===== src/rtl/seq_shifter.sv =====
// -----------------------------------------------------------------------------
// seq_shifter
//   Multi-cycle shift unit for the 32-bit datapath. An operation is accepted
//   with a start pulse, then the working value is shifted up to STEP bit
//   positions per clock until the requested amount has been applied. The
//   controlling FSM sees busy while shifting and a one-cycle done pulse when
//   the result appears on data_out.
//
// Ports
//   clk       in   1        system clock, rising edge
//   reset     in   1        synchronous, active-high reset (priority over all)
//   start     in   1        request; accepted in IDLE or DONE, ignored in SHIFT
//   op        in   2        00=SLL 01=SRL 10=SRA 11=ROL
//   shamt     in   SHAMT_W  shift amount 0..WIDTH-1
//   data_in   in   WIDTH    operand
//   busy      out  1        high exactly while in SHIFT
//   done      out  1        one-cycle pulse when data_out is loaded
//   data_out  out  WIDTH    result; held until the next accepted start
// -----------------------------------------------------------------------------
module seq_shifter #(
    parameter int WIDTH   = 32,
    parameter int SHAMT_W = $clog2(WIDTH),
    parameter int STEP    = 1
) (
    input  logic               clk,
    input  logic               reset,
    input  logic               start,
    input  logic [1:0]         op,
    input  logic [SHAMT_W-1:0] shamt,
    input  logic [WIDTH-1:0]   data_in,
    output logic               busy,
    output logic               done,
    output logic [WIDTH-1:0]   data_out
);

    typedef enum logic [1:0] {
        S_IDLE  = 2'd0,
        S_SHIFT = 2'd1,
        S_DONE  = 2'd2
    } state_e;

    typedef enum logic [1:0] {
        OP_SLL = 2'b00,
        OP_SRL = 2'b01,
        OP_SRA = 2'b10,
        OP_ROL = 2'b11
    } op_e;

    localparam logic [SHAMT_W-1:0] STEP_C = SHAMT_W'(STEP);

    state_e             state_q;
    op_e                op_q;
    logic [WIDTH-1:0]   work_q;
    logic [SHAMT_W-1:0] rem_q;
    logic               busy_q;
    logic               done_q;
    logic [WIDTH-1:0]   data_out_q;

    logic [SHAMT_W-1:0] step_n;
    logic [SHAMT_W-1:0] rem_d;
    logic [WIDTH-1:0]   work_d;

    // Shift v by n positions according to op. ROL takes the upper half of a
    // doubled copy shifted left, so bits leaving the MSB re-enter at the LSB.
    function automatic logic [WIDTH-1:0] shift_by(
        input op_e                op_f,
        input logic [WIDTH-1:0]   v,
        input logic [SHAMT_W-1:0] n
    );
        logic [2*WIDTH-1:0] dbl;
        dbl = '0;
        case (op_f)
            OP_SLL:  shift_by = v << n;
            OP_SRL:  shift_by = v >> n;
            OP_SRA:  shift_by = $signed(v) >>> n;
            OP_ROL: begin
                dbl      = {v, v} << n;
                shift_by = dbl[2*WIDTH-1:WIDTH];
            end
            default: shift_by = v;
        endcase
    endfunction

    // NOTE: combinational next-value logic uses blocking assignments with a
    // default for every output first, so no latch can be inferred.
    always_comb begin
        step_n = STEP_C;
        if (rem_q < STEP_C) begin
            step_n = rem_q;
        end
        work_d = shift_by(op_q, work_q, step_n);
        rem_d  = rem_q - step_n;
    end

    // NOTE: all state is updated with non-blocking assignments; reset is
    // sampled on the clock edge and clears every register, including the
    // working value and remaining count, so a discarded shift leaves no trace.
    always_ff @(posedge clk) begin
        if (reset) begin
            state_q    <= S_IDLE;
            op_q       <= OP_SLL;
            work_q     <= '0;
            rem_q      <= '0;
            busy_q     <= 1'b0;
            done_q     <= 1'b0;
            data_out_q <= '0;
        end else begin
            done_q <= 1'b0;
            case (state_q)
                S_IDLE, S_DONE: begin
                    if (start) begin
                        op_q <= op_e'(op);
                        if (shamt == '0) begin
                            // Nothing to shift: result is the operand itself.
                            state_q    <= S_DONE;
                            data_out_q <= data_in;
                            done_q     <= 1'b1;
                            busy_q     <= 1'b0;
                        end else begin
                            state_q <= S_SHIFT;
                            work_q  <= data_in;
                            rem_q   <= shamt;
                            busy_q  <= 1'b1;
                        end
                    end else begin
                        state_q <= S_IDLE;
                        busy_q  <= 1'b0;
                    end
                end

                S_SHIFT: begin
                    work_q <= work_d;
                    rem_q  <= rem_d;
                    // Last step: publish the freshly shifted value directly.
                    if (rem_d == '0) begin
                        state_q    <= S_DONE;
                        data_out_q <= work_d;
                        done_q     <= 1'b1;
                        busy_q     <= 1'b0;
                    end
                end

                default: begin
                    state_q <= S_IDLE;
                    busy_q  <= 1'b0;
                end
            endcase
        end
    end

    assign busy     = busy_q;
    assign done     = done_q;
    assign data_out = data_out_q;

endmodule

===== config.mk =====
export PLATFORM = ihp-sg13g2
export DESIGN_NAME = seq_shifter
export DESIGN_NICKNAME = d
export VERILOG_FILES = /design/src/rtl/seq_shifter.sv
export SDC_FILE = /design/constraint.sdc
export NUM_CORES = 1
export LEC_CHECK = 0
export BUFFER_PORTS_ARGS = -buffer_cell sg13g2_buf_4
export CAP_MARGIN = 25
export CELL_PAD_IN_SITES_DETAIL_PLACEMENT = 0
export CELL_PAD_IN_SITES_GLOBAL_PLACEMENT = 1
export CORE_MARGIN = 35
export CORE_UTILIZATION = 29
export CTS_CLUSTER_SIZE = 5
export DETAILED_ROUTE_END_ITERATION = 8
export PLACE_DENSITY = 0.58
export SYNTH_ARGS = -nofsm -noshare
export SYNTH_HDL_FRONTEND = slang
export SYNTH_SLANG_ARGS = --single-unit

===== constraint.sdc =====
create_clock -name clk -period 1.7 [get_ports clk]
set_input_delay 0.34 -clock clk [delete_from_list [all_inputs] [get_ports clk]]
set_output_delay 0.34 -clock clk [all_outputs]
set_load 0.02 [all_outputs]

==> impl_summary.md, run 1 <==
Global routing
Entering global routing, the biggest net connects 17 pins. The number of global-route vias before repair was approximately 3,800. In this run the most used layer during global routing was Metal2. The overflow left after global routing is 0. The first global-routing pass estimated about 27,000 um of wire.

In the global route stage, Metal3 resource usage came out at 0.0773. The initial antenna violation count was 0. The Metal4 track demand over resource in global routing is 0.

The total routing resource utilization after global routing is 0.0470. The fraction of Metal2 tracks used by global routing is 0.115.

Hold path
The class of the tightest hold or removal check is in -> reg. The startpoint of the most critical hold path is reset. The path with the worst hold slack has its endpoint at rem_q[2]. The cell depth of the worst min-delay path is 2.

Timing
In the final timing run, aggregate negative setup slack is 0 ns. For the pin with the worst max-slew slack, the measured transition is roughly 0.32 ns. The number of slew-limit violations in the final report is 0. The final period utilization is 0.856. The max-fanout violation count is 1. The clock skew after layout is roughly 0.0035 ns. The final-report hold violation count is 0.

The shortest period the worst path allows is between 1 and 1.5 ns. The worst pin sits at a relative slew slack of 0.871. The maximum operating frequency is 0.687 GHz. Setup violations remaining at the end of the flow were counted as 0.

Setup repair after global routing left no endpoint under its margin.

Placed design
The number of I/O port buffers is 75. The placed wire-length estimate after detailed placement is about 15,000 um. The final RePlAce weighted congestion is 0.507. After detailed placement, the total cell area comes to 9030 um^2.

Cells and area
Of the cells placed in the final design, the portion with a size suffix greater than 1 is 0.173. The final antenna diode count is 0. The top cell types in the final layout, fill and taps aside, are 76 x sg13g2_buf_4, 74 x sg13g2_dfrbpq_1, 74 x sg13g2_tiehi.

After the last flow step, the layout net total stands at around 640. The most frequent standard cell in the layout excluding fill and tap cells is sg13g2_buf_4. The design area is 9820 um^2. The relative area change from synthesis to final layout is 35.8%.

Run status
The checks that failed: max-fanout violations. The flow ran to the end, but the final reports show violations.

Clock tree
After clock tree synthesis, the repair step resized 0 gates. The later-pin clock latency in the skew report is about 0.30 ns. The count of H-tree levels built during CTS is 4. The number of clock buffers added by TritonCTS is 17.

After clock tree synthesis, the flow added hold-fix buffers numbering 0. After clock tree synthesis, the setup repair step added 0 buffers. The total number of clock tree sinks is 74.

After clock tree synthesis, the clock-pin slew on the worst setup and hold paths is roughly 0.030 ns. TritonCTS built the clock tree. Clock tree synthesis selected as its root buffer the cell sg13g2_buf_8.

In this run the deepest clock path goes through 2 buffers.

Routing
Dividing the detail-routed wire length by the instance count gives roughly 30 um. The violation count after the first detailed-route iteration is 166. The routed wire length is 18,100 um. Before antenna repair, the detailed router went through 4 iterations. The via density per instance is 5.95. The routed layout has 3,573 vias. Once detail routing completed, the nets flagged for antenna violations numbered 0. For this run, design rule violations remaining after detail routing come to 0.

Setup path
In this run the critical register-to-register path is captured at data_out[4]. The required time reported for the critical path endpoint is 1.87 ns. STA classifies the critical path startpoint as a flop. The top fanout value on the critical path is 8. The critical path start-end classification is reg -> reg. The startpoint identified for the worst register-to-register timing path is rem_q[1]. The critical path goes through or4_1 -> nor2_2 -> buf_1 -> buf_1 -> and3_1 -> a221oi_1 -> a21oi_1. The data arrival time of the critical path is 1.63 ns. Counting stages on the worst path, the most repeated cell is sg13g2_buf_1. The cell with the largest stage delay on the worst path is sg13g2_or4_1.

The largest single stage delay on the critical path is roughly 0.25 ns. The worst reg-to-reg setup slack is ~0.25 ns. The number of cells on the worst reg-to-reg path is 7. The sort of element at the end of the critical path is a flop.

Logic synthesis
For this run, the number of Yosys warnings is 1. The sequential area share after synthesis is 0.502. The flip-flop and latch count after synthesis is 74. Averaged over all synthesized cells, the footprint is roughly 18 um^2. The post-synthesis instance total is 408. The main flop type after synthesis is sg13g2_dfrbpq_1. The number of distinct library cells after synthesis is 27.

The mapped netlist covers between 7000 and 8000 um^2.

Die
The top-level I/O count is 76. The number of placement rows is 41. The floorplan step defined a die boundary enclosing ~52,000 um^2. The initial cell density of the core is 0.296. The overall die height is 228 um. The horizontal die dimension is 228 um.

The floorplan step defined a core boundary enclosing ~24,000 um^2. The number of well taps is 0.

Flow run
The max-capacitance violation count is 0.

Pwr
The worst IR drop on VDD is between 9 and 10 mV. The power density normalized to cell area is 567 nW/um^2. The overall power is 5560 uW. The leakage power is between 0.9 and 1 uW.
-- worst max-delay path: cells and delay by family (launching register included) --
kind / cells / cell delay, ns
AND/OR/NAND/NOR: 3 / 0.52
buffers and inverters: 2 / 0.39
flip-flops: 1 / 0.23
AO/OA/AOI/OAI: 2 / 0.17
-- logic make-up (layout without fill, tap and decap cells) --
group / Yosys count / after routing / synth area share
DFF: 74 / 74 / 0.502
AOI/OAI and AO/OA: 179 / 179 / 0.252
other: 1 / 74 / 0.00100
buffers and inverters: 47 / 167 / 0.0562
and+or+nand+nor: 74 / 74 / 0.107
muxes: 32 / 32 / 0.0803
xor gates and xnor gates: 1 / 1 / 0.00201
-- synthesized netlist by cell type (2+ instances only) --
library cell,n,area share
sg13g2_nand3_1,3,0.0038
sg13g2_nand2b_1,5,0.0063
sg13g2_or4_1,3,0.0060
sg13g2_nor2_1,7,0.0070
sg13g2_a221oi_1,34,0.068
sg13g2_and3_1,30,0.053
sg13g2_nor4_1,2,0.0030
sg13g2_a21oi_1,72,0.090
sg13g2_inv_1,2,0.0015
sg13g2_o21ai_1,70,0.088
sg13g2_nor2_2,2,0.0030
sg13g2_and2_1,4,0.0050
sg13g2_buf_4,3,0.0060
sg13g2_buf_2,17,0.021
sg13g2_mux2_1,32,0.080
sg13g2_nand2_1,11,0.011
sg13g2_dfrbpq_1,74,0.50
sg13g2_a21o_1,2,0.0035
sg13g2_nor2b_1,2,0.0025
sg13g2_buf_1,24,0.024
sg13g2_nor3_1,3,0.0038
-- power breakdown --
group	internal [uW]	switching, uW	total, uW
logic	381	442	823
clock network	1420	615	2030
registers	2600	106	2710
-- final cells by class --
| class | instances | area [um^2] |
|---|---|---|
| clock inverters | 6 | 32.7 |
| fillers | 1531 | 14600 |
| flip-flops and latches | 74 | 3630 |
| inverters | 2 | 10.9 |
| tie cells | 74 | 537 |
| repair buffers | 142 | 1670 |
| clock buffers | 17 | 749 |
| multi-input cells | 286 | 3190 |
-- per-layer routing --
metal / wire [um] / up-vias
Metal3: 8050 / 57
Metal2: 9740 / 1596
Metal5: 1 / -
Metal1: - / 1918
Metal4: 283 / 2
-- metrics by stage --
stage / cells / setup slack [ns] / hold slack (ns) / utilization
2_1_floorplan: 481 / 0.409 / 0.305 / -
3_3_place_gp: 578 / 0.185 / 0.306 / 0.370
3_5_place_dp: 578 / 0.184 / 0.316 / 0.370
4_1_cts: 601 / 0.215 / 0.182 / 0.402
5_1_grt: 601 / 0.135 / 0.176 / 0.402
6_report: 601 / 0.245 / 0.201 / 0.402
-- worst max path at each step --
stage,startpoint,end,slack (ns),cells after the start
floorplan,shamt[2],work_q[0],0.41,7
global placement,shamt[2],work_q[2],0.19,8
detailed placement,shamt[3],work_q[1],0.18,8
CTS,rem_q[1],data_out[4],0.21,7
global route,rem_q[1],data_out[4],0.14,7
finish,rem_q[1],data_out[4],0.25,7
-- sequential cells by signal, indices dropped and copies added, names as in the netlist --
| signal | cells |
|---|---|
| data_out | 32 |
| work_q | 32 |
| rem_q | 5 |
| op_q | 2 |
| state_q | 2 |
| done | 1 |
Power figures use the tool's default switching activity.
==> run 2: changes to the inputs <==
--- a/config.mk
+++ b/config.mk
@@ -7,13 +7,13 @@
 export LEC_CHECK = 0
 export BUFFER_PORTS_ARGS = -buffer_cell sg13g2_buf_4
 export CAP_MARGIN = 25
-export CELL_PAD_IN_SITES_DETAIL_PLACEMENT = 0
-export CELL_PAD_IN_SITES_GLOBAL_PLACEMENT = 1
+export CELL_PAD_IN_SITES_DETAIL_PLACEMENT = 1
+export CELL_PAD_IN_SITES_GLOBAL_PLACEMENT = 2
 export CORE_MARGIN = 35
 export CORE_UTILIZATION = 29
 export CTS_CLUSTER_SIZE = 5
 export DETAILED_ROUTE_END_ITERATION = 8
-export PLACE_DENSITY = 0.58
+export PLACE_DENSITY = 0.67
 export SYNTH_ARGS = -nofsm -noshare
 export SYNTH_HDL_FRONTEND = slang
 export SYNTH_SLANG_ARGS = --single-unit
==> run 2 against run 1 <==
  * The flow still finishes with violations (max-fanout violations)
  * Critical path type unchanged
  * Via count increased by 0.67%
  * First-iteration DRC count decreased by 9.6%
  * Final cell count increased by 0.50%
  * Die area stayed put
  * Power up 0.49%
==> impl_summary.md, run 2 (synthesis results as in run 1) <==
Run status
The flow ran to the end, but the final reports show violations. The checks that failed: max-fanout violations.

Setup path
The critical path start-end classification is reg -> reg. The buffering stage count on the worst path with inverters included is 3 (+1). The kind of cell with the highest combined delay on the critical path is simple AND/OR/NAND/NOR gates. The top fanout value on the critical path came to 8 (unchanged). The worst setup path is launched from a flop. The delay contributed by the slowest stage of the critical path came to 0.31 ns (+0.06 ns). The worst reg-to-reg setup slack is 0.18 ns (-0.06 ns).

The data arrival time of the critical path came to 1.69 ns (+0.06 ns). The worst setup path is captured at a flop. The worst register-to-register path begins at rem_q[1]. In this run the critical register-to-register path is captured at data_out[21].

The cell with the largest stage delay on the worst path is sg13g2_or4_1. The number of cells on the worst reg-to-reg path was 8 (+1). The required time reported for the critical path endpoint is 1.87 ns (about the same). The critical path goes through or4_1 -> nor2_2 -> buf_2 -> buf_2 -> buf_2 -> and3_1 -> a221oi_1 -> a21oi_1. The cell type with the highest occurrence count on the critical path is sg13g2_buf_2.

Global routing
The total routing resource utilization after global routing came to 0.0498 (+0.00277). The initial antenna violation count is 0 (unchanged). The wire length of the first global-routing pass came to 28,700 um (+7.3%). The largest net degree at the start of global routing is 17 (unchanged). The number of global-route vias before repair came to 3,949 (+5.2%). The overflow left after global routing is 0 (unchanged).

Cells and area
In the layout the commonest cells are 76 x sg13g2_buf_4, 74 x sg13g2_dfrbpq_1, 74 x sg13g2_tiehi. The final net count was 642 (+0.47%). The final antenna diode count came to 0 (unchanged). The multi-input logic area is 3190 um^2 (unchanged). The area used by sequential logic in the layout is 3630 um^2 (unchanged). The design area is 9840 um^2 (+0.26%).

Leaving out fill and tap cells, the most frequent cell in the layout is sg13g2_buf_4. The fraction of layout cells with a size suffix above 1 is 0.189 (+0.0157). The relative area change from synthesis to final layout is 36.1%. The total of fill cells in the finished design is 1,679 (+9.7%).

Die
The area enclosed by the die boundary is 51,900 um^2 (unchanged). The horizontal die dimension is 228 um (unchanged). The number of placement rows is 41 (unchanged). The overall die height is 228 um (unchanged). The number of well taps is 0 (unchanged). The top-level I/O count is 76 (unchanged). The area inside the core boundary is 24,400 um^2 (unchanged). The initial cell density of the core is 0.296 (unchanged).

Routing
The routed wire length was 19,000 um (+5.0%). The number of detailed-routing iterations run before antenna repair is 4 (unchanged). The violation count after the first detailed-route iteration is 150 (-9.6%). The via density per instance is 5.96 (+0.17%). The remaining antenna violation count after routing is 0 (unchanged).

The remaining design rule violation count came to 0 (unchanged). The via total after detailed routing is 3,597 (+0.67%). The routed wire length per instance was 31.4 um (+4.4%).

Timing
The final-report hold violation count is 0 (unchanged). Setup repair after global routing left no endpoint under its margin. The post-route setup TNS came to 0 ns (unchanged). The clock skew after layout is 0.00418 ns (+0.000726 ns). The shortest period the worst path allows came to 1.52 ns (+0.0615 ns).

The relative max-transition margin was 0.875 (+0.00345). The final worst setup slack is 0.184 ns (-0.0615 ns). The slew at the pin closest to its max-slew limit was 0.314 ns (-0.00864 ns). The max-fanout violation count was 1 (unchanged).

The final setup violation count is 0 (unchanged). The maximum operating frequency was 0.660 GHz (-4.1%). The number of slew-limit violations in the final report was 0 (unchanged). The final period utilization is 0.892 (+0.0361).

Hold path
The startpoint of the most critical hold path is op[1]. The end point of the worst hold path is op_q[1]. The cell depth of the worst min-delay path is 3 (+1). The class of the tightest hold or removal check is in -> reg.

Placed design
The worst slack at placement is 0.138 ns (-0.0463 ns). The number of I/O port buffers is 75 (unchanged). The placed wire-length estimate after detailed placement is 15,100 um (+3.1%). The final RePlAce weighted congestion is 0.497 (-1.9%).

The placed instance area is 9060 um^2 (+0.28%).

Clock tree
The count of cells resized by post-cts repair is 0 (unchanged). The later-pin clock latency in the skew report is 0.30 ns (about the same). The count of H-tree levels built during CTS is 4 (unchanged). The clock edge transition at the registers on the reported setup and hold paths is 0.03 ns (about the same). TritonCTS built the clock tree. The number of buffers added for setup after CTS is 0 (unchanged). The number of buffers added by the clock tree synthesis step is 17 (unchanged). The maximum clock path buffer count is 2 (unchanged). The cts-stage hold buffer count is 0 (unchanged). The clock root buffer is sg13g2_buf_8.

The total number of clock tree sinks came to 74 (unchanged).

Pwr
The power density normalized to cell area is 568 nW/um^2 (+0.23%). The worst IR drop on VDD is 10.4 mV (+14%). The leakage power is 0.925 uW (-4.9%).

Flow run
The max-capacitance violation count was 0 (unchanged).
-- run 2: cell count changes in the layout (fill, tap and decap cells not counted), sizes merged --
cell / change
buf: +3
-- run 2: layer usage --
metal,wire length (um),GRT usage,up-vias
Metal2,10600,0.126,1648
Metal4,130,0,0
Metal5,0,0,-
Metal1,-,-,1911
Metal3,8220,0.0781,38
-- run 2: layout make-up --
cell class / instances / area share
clock inverter: 6 / 0.00332
multi-input combinational: 286 / 0.324
tie: 74 / 0.0546
inverter: 2 / 0.00111
timing repair buffer: 145 / 0.172
clock buffer: 17 / 0.0761
sequential: 74 / 0.368
-- run 2: worst max path at each step --
stage	from	end	slack (ns)	depth (start not counted)
3_3_place_gp	shamt[2]	work_q[3]	0.20	8
3_5_place_dp	shamt[2]	work_q[11]	0.14	8
4_1_cts	rem_q[1]	data_out[21]	0.19	8
2_1_floorplan	shamt[2]	work_q[0]	0.41	7
6_report	rem_q[1]	data_out[21]	0.18	8
5_1_grt	rem_q[1]	data_out[21]	0.09	8
-- run 2: worst register-to-register path, delay by kind of cell, from the launching register on --
family / cells / stage delay (ns)
simple gates: 3 / 0.53
buf+inv: 3 / 0.44
compound gates: 2 / 0.17
flops: 1 / 0.24
-- run 2: per-stage QoR --
step,utilization,hold slack (ns),instances,total power (uW)
6_report,0.403,0.216,604,5590
5_1_grt,0.403,0.200,604,5820
4_1_cts,0.403,0.198,604,5650
3_5_place_dp,0.371,0.324,581,3580
3_3_place_gp,0.371,0.316,581,3560
2_1_floorplan,-,0.305,481,3210
-- run 2: where the power goes --
part           internal (uW)  switching [uW]
Combinational            386             455
Sequential              2600             103
Clock                   1420             627
==> run 3: changes to the inputs <==
--- a/config.mk
+++ b/config.mk
@@ -5,6 +5,7 @@
 export SDC_FILE = /design/constraint.sdc
 export NUM_CORES = 1
 export LEC_CHECK = 0
+export ABC_AREA = 1
 export BUFFER_PORTS_ARGS = -buffer_cell sg13g2_buf_4
 export CAP_MARGIN = 25
 export CELL_PAD_IN_SITES_DETAIL_PLACEMENT = 1
@@ -13,7 +14,7 @@
 export CORE_UTILIZATION = 29
 export CTS_CLUSTER_SIZE = 5
 export DETAILED_ROUTE_END_ITERATION = 8
-export PLACE_DENSITY = 0.67
+export PLACE_DENSITY = 0.66
 export SYNTH_ARGS = -nofsm -noshare
 export SYNTH_HDL_FRONTEND = slang
 export SYNTH_SLANG_ARGS = --single-unit
==> run 3 against run 2 <==
  * The run still ends with max-fanout violations unresolved
  * Sequential power is essentially flat
  * Hold slack lost 0.022 ns
  * Non-clock buffer count grew 11
  * Synthesized cell count grew 32%
  * Routed wire length grew 3.7%
  * Worst setup slack gained 0.034 ns
  * Register-to-register slack gained 0.03 ns
  * First-iteration DRC count shrank 28%
  * Sequential cell count is the same
  * Die area grew 14%
  * Synthesized area grew 20%
  * Count of clock-buffer cells in the layout is the same
==> impl_summary.md, run 3 <==
Timing
The relative max-transition margin was 0.832 (-0.0427). The shortest period the worst path allows was 1.48 ns (-0.0337 ns). The maximum operating frequency is 0.675 GHz (+2.3%). The number of slew-limit violations in the final report is 0 (unchanged). The slew at the pin closest to its max-slew limit came to 0.421 ns (+0.107 ns).

The max-fanout violation count was 1 (unchanged). The final worst setup slack is 0.217 ns (+0.0337 ns). Setup repair after global routing left no endpoint under its margin. The final setup violation count is 0 (unchanged). The clock skew after layout is 0.0184 ns (+0.0143 ns). The final period utilization was 0.872 (-0.0198).

The final-report hold violation count is 0 (unchanged). The post-route setup TNS is 0 ns (unchanged).

Clock tree
The cts-stage hold buffer count came to 0 (unchanged). The maximum clock path buffer count is 2 (unchanged). The count of H-tree levels built during CTS is 4 (unchanged).

The count of cells resized by post-cts repair is 0 (unchanged). The later-pin clock latency in the skew report is 0.31 ns (about the same). The number of buffers added by the clock tree synthesis step is 17 (unchanged).

The clock tree from TritonCTS is done. The total number of clock tree sinks is 74 (unchanged). The clock edge transition at the registers on the reported setup and hold paths came to 0.03 ns (about the same). CTS placed an instance of sg13g2_buf_8 at the clock tree root. The number of buffers added for setup after CTS is 0 (unchanged).

Logic synthesis
The area fraction of the dominant cell type after synthesis came to 0.417 (-0.0848). Among all flip-flop cells after synthesis, the most frequent one is sg13g2_dfrbpq_1. The sequential area share after synthesis is 0.417 (-0.0848). The flip-flop and latch count after synthesis was 74 (unchanged). The post-synthesis instance total came to 540 (+32%). The most frequent cell after synthesis is sg13g2_nand3_1. The netlist area before placement is 8700 um^2 (+20%). After synthesis, the cell types taking the most area are sg13g2_dfrbpq_1 42%, sg13g2_nand3_1 10%, sg13g2_a21oi_2 10%. The commonest cells after synthesis are 98 x sg13g2_nand3_1, 74 x sg13g2_dfrbpq_1, 73 x sg13g2_o21ai_1.

Summed over all instances, the cell type with the most area after synthesis is sg13g2_dfrbpq_1. The number of warnings printed during yosys synthesis is 1 (unchanged). The number of distinct library cells after synthesis is 21 (-22%). The mean post-synth cell area is 16.1 um^2 (-9.1%).

Pwr
The leakage power is 1.17 uW (+26%). The overall power is 5900 uW (+5.5%). The worst IR drop on VDD is 4.56 mV (-56%). The power density normalized to cell area is 542 nW/um^2 (-4.5%).

Cells and area
The final net count was 782 (+22%). The fraction of layout cells with a size suffix above 1 is 0.281 (+0.0922). The design area is 10,900 um^2 (+11%).

The total of fill cells in the finished design is 2,110 (+26%). The filler-free cell count of the finished design is 744 (+23%). The final antenna diode count is 0 (unchanged). The most frequent standard cell in the layout excluding fill and tap cells is sg13g2_nand3_1. The relative area change from synthesis to final layout is 25.0%.

The top cell types in the final layout, fill and taps aside, are 98 x sg13g2_nand3_1, 79 x sg13g2_buf_4, 74 x sg13g2_dfrbpq_1, 74 x sg13g2_tiehi, 73 x sg13g2_o21ai_1.

Routing
The via density per instance is 5.43 (-8.8%). The Metal3 routed wirelength was 8810 um (+7.2%). The length of routed Metal4 wiring came to 64 um (-51%). The remaining antenna violation count after routing is 0 (unchanged). The wire length on Metal2 is 10,800 um (+1.7%).

The routed wire length per instance is 26.4 um (-16%). The remaining design rule violation count is 0 (unchanged). The via total after detailed routing is 4,039 (+12%). The routed wire length was 19,700 um (+3.7%). The violation count after the first detailed-route iteration came to 108 (-28%). The number of detailed-routing iterations run before antenna repair came to 4 (unchanged).

Hold path
The cell depth of the worst min-delay path came to 2 (-1). The worst hold path begins at reset. The end point of the worst hold path is rem_q[4]. The class of the tightest hold or removal check is in -> reg.

Placed design
The placed instance area was 10,100 um^2 (+11%). The placed wire-length estimate after detailed placement is 15,900 um (+5.1%). The number of I/O port buffers was 75 (unchanged). The final RePlAce weighted congestion is 0.503 (+1.1%). The worst slack at placement came to 0.197 ns (+0.0584 ns). The total instance count after detailed placement is 721 (+24%).

Setup path
The worst reg-to-reg setup slack was 0.22 ns (+0.03 ns). The setup path with the least slack is of type reg -> reg. The number of cells on the worst reg-to-reg path is 7 (-1). The required time reported for the critical path endpoint came to 1.87 ns (about the same).

The top fanout value on the critical path is 8 (unchanged). The element type at the critical path start is a flop. The data arrival time of the critical path came to 1.66 ns (-0.03 ns). In this run the critical register-to-register path is captured at work_q[20].

In this run the critical register-to-register path is launched from op_q[1]. The sort of element at the end of the critical path is a flop.

Die
The horizontal die dimension was 243 um (+6.7%). The overall die height came to 243 um (+6.7%). The number of placement rows came to 45 (+9.8%).

The area inside the core boundary came to 29,400 um^2 (+20%). The top-level I/O count is 76 (unchanged). The number of well taps is 0 (unchanged). The area enclosed by the die boundary is 59,100 um^2 (+14%). The initial cell density of the core came to 0.296 (about the same).

Run status
The checks that failed: max-fanout violations. The run finished, with violations left.

Flow run
The max-capacitance violation count came to 0 (unchanged).

Global routing
The number of global-route vias before repair is 4,540 (+15%). The overflow left after global routing is 0 (unchanged). The wire length of the first global-routing pass is 30,600 um (+6.6%). The total routing resource utilization after global routing is 0.0456 (-0.00416). The initial antenna violation count is 0 (unchanged). The largest net degree at the start of global routing is 17 (unchanged).
[run 3: cell type report]
class	count	area, um^2	share of cell area
sequential	74	3630	0.333
tie	74	537	0.0494
clock inverter	6	32.7	0.00300
timing repair buffer	156	1830	0.168
inverter	10	65.3	0.00601
clock buffer	17	749	0.0689
multi-input combinational	407	4040	0.372
[run 3: metal layers]
layer / up-vias / global-route usage / part of all wire
Metal5: - / 0 / 0
Metal4: 0 / 0 / 0.0033
Metal3: 17 / 0.0754 / 0.45
Metal2: 1780 / 0.111 / 0.55
Metal1: 2242 / - / -
[run 3: worst max-delay path by stage]
stage | from | to | slack [ns] | depth (start not counted)
floorplan | start | work_q[22] | 0.56 | 8
global placement | op_q[1] | work_q[11] | 0.19 | 8
detailed placement | op_q[1] | work_q[10] | 0.20 | 8
CTS | op_q[1] | data_out[20] | 0.19 | 7
global route | op_q[1] | work_q[20] | 0.06 | 7
finish | op_q[1] | work_q[20] | 0.22 | 7
[run 3: power by group]
part	internal, uW	switching, uW
registers	2620	108
logic	485	656
clock network	1420	613
[run 3: through the flow]
step                      hold slack [ns]   util
after global routing                0.176  0.370
final                               0.194  0.370
after CTS                           0.168  0.370
after floorplan                     0.287      -
after global placement              0.307  0.343
after detailed placement            0.316  0.343
[run 3: cells by family after synthesis]
family | count (synthesis) | synth area share
AOI/OAI and AO/OA | 147 | 0.191
buffers and inverters | 58 | 0.118
xor gates and xnor gates | 1 | 0.00167
other | 1 | 0.000834
DFF | 74 | 0.417
and+or+nand+nor | 259 | 0.272
[run 3: worst max-delay path, stage by stage, from the launching register on]
cell and delay [ns]:
sg13g2_dfrbpq_1 0.22, sg13g2_xor2_1 0.39, sg13g2_buf_2 0.22, sg13g2_buf_1 0.19, sg13g2_nand3_1 0.12, sg13g2_nand3_1 0.09, sg13g2_nand2_2 0.08, sg13g2_a21oi_2 0.06
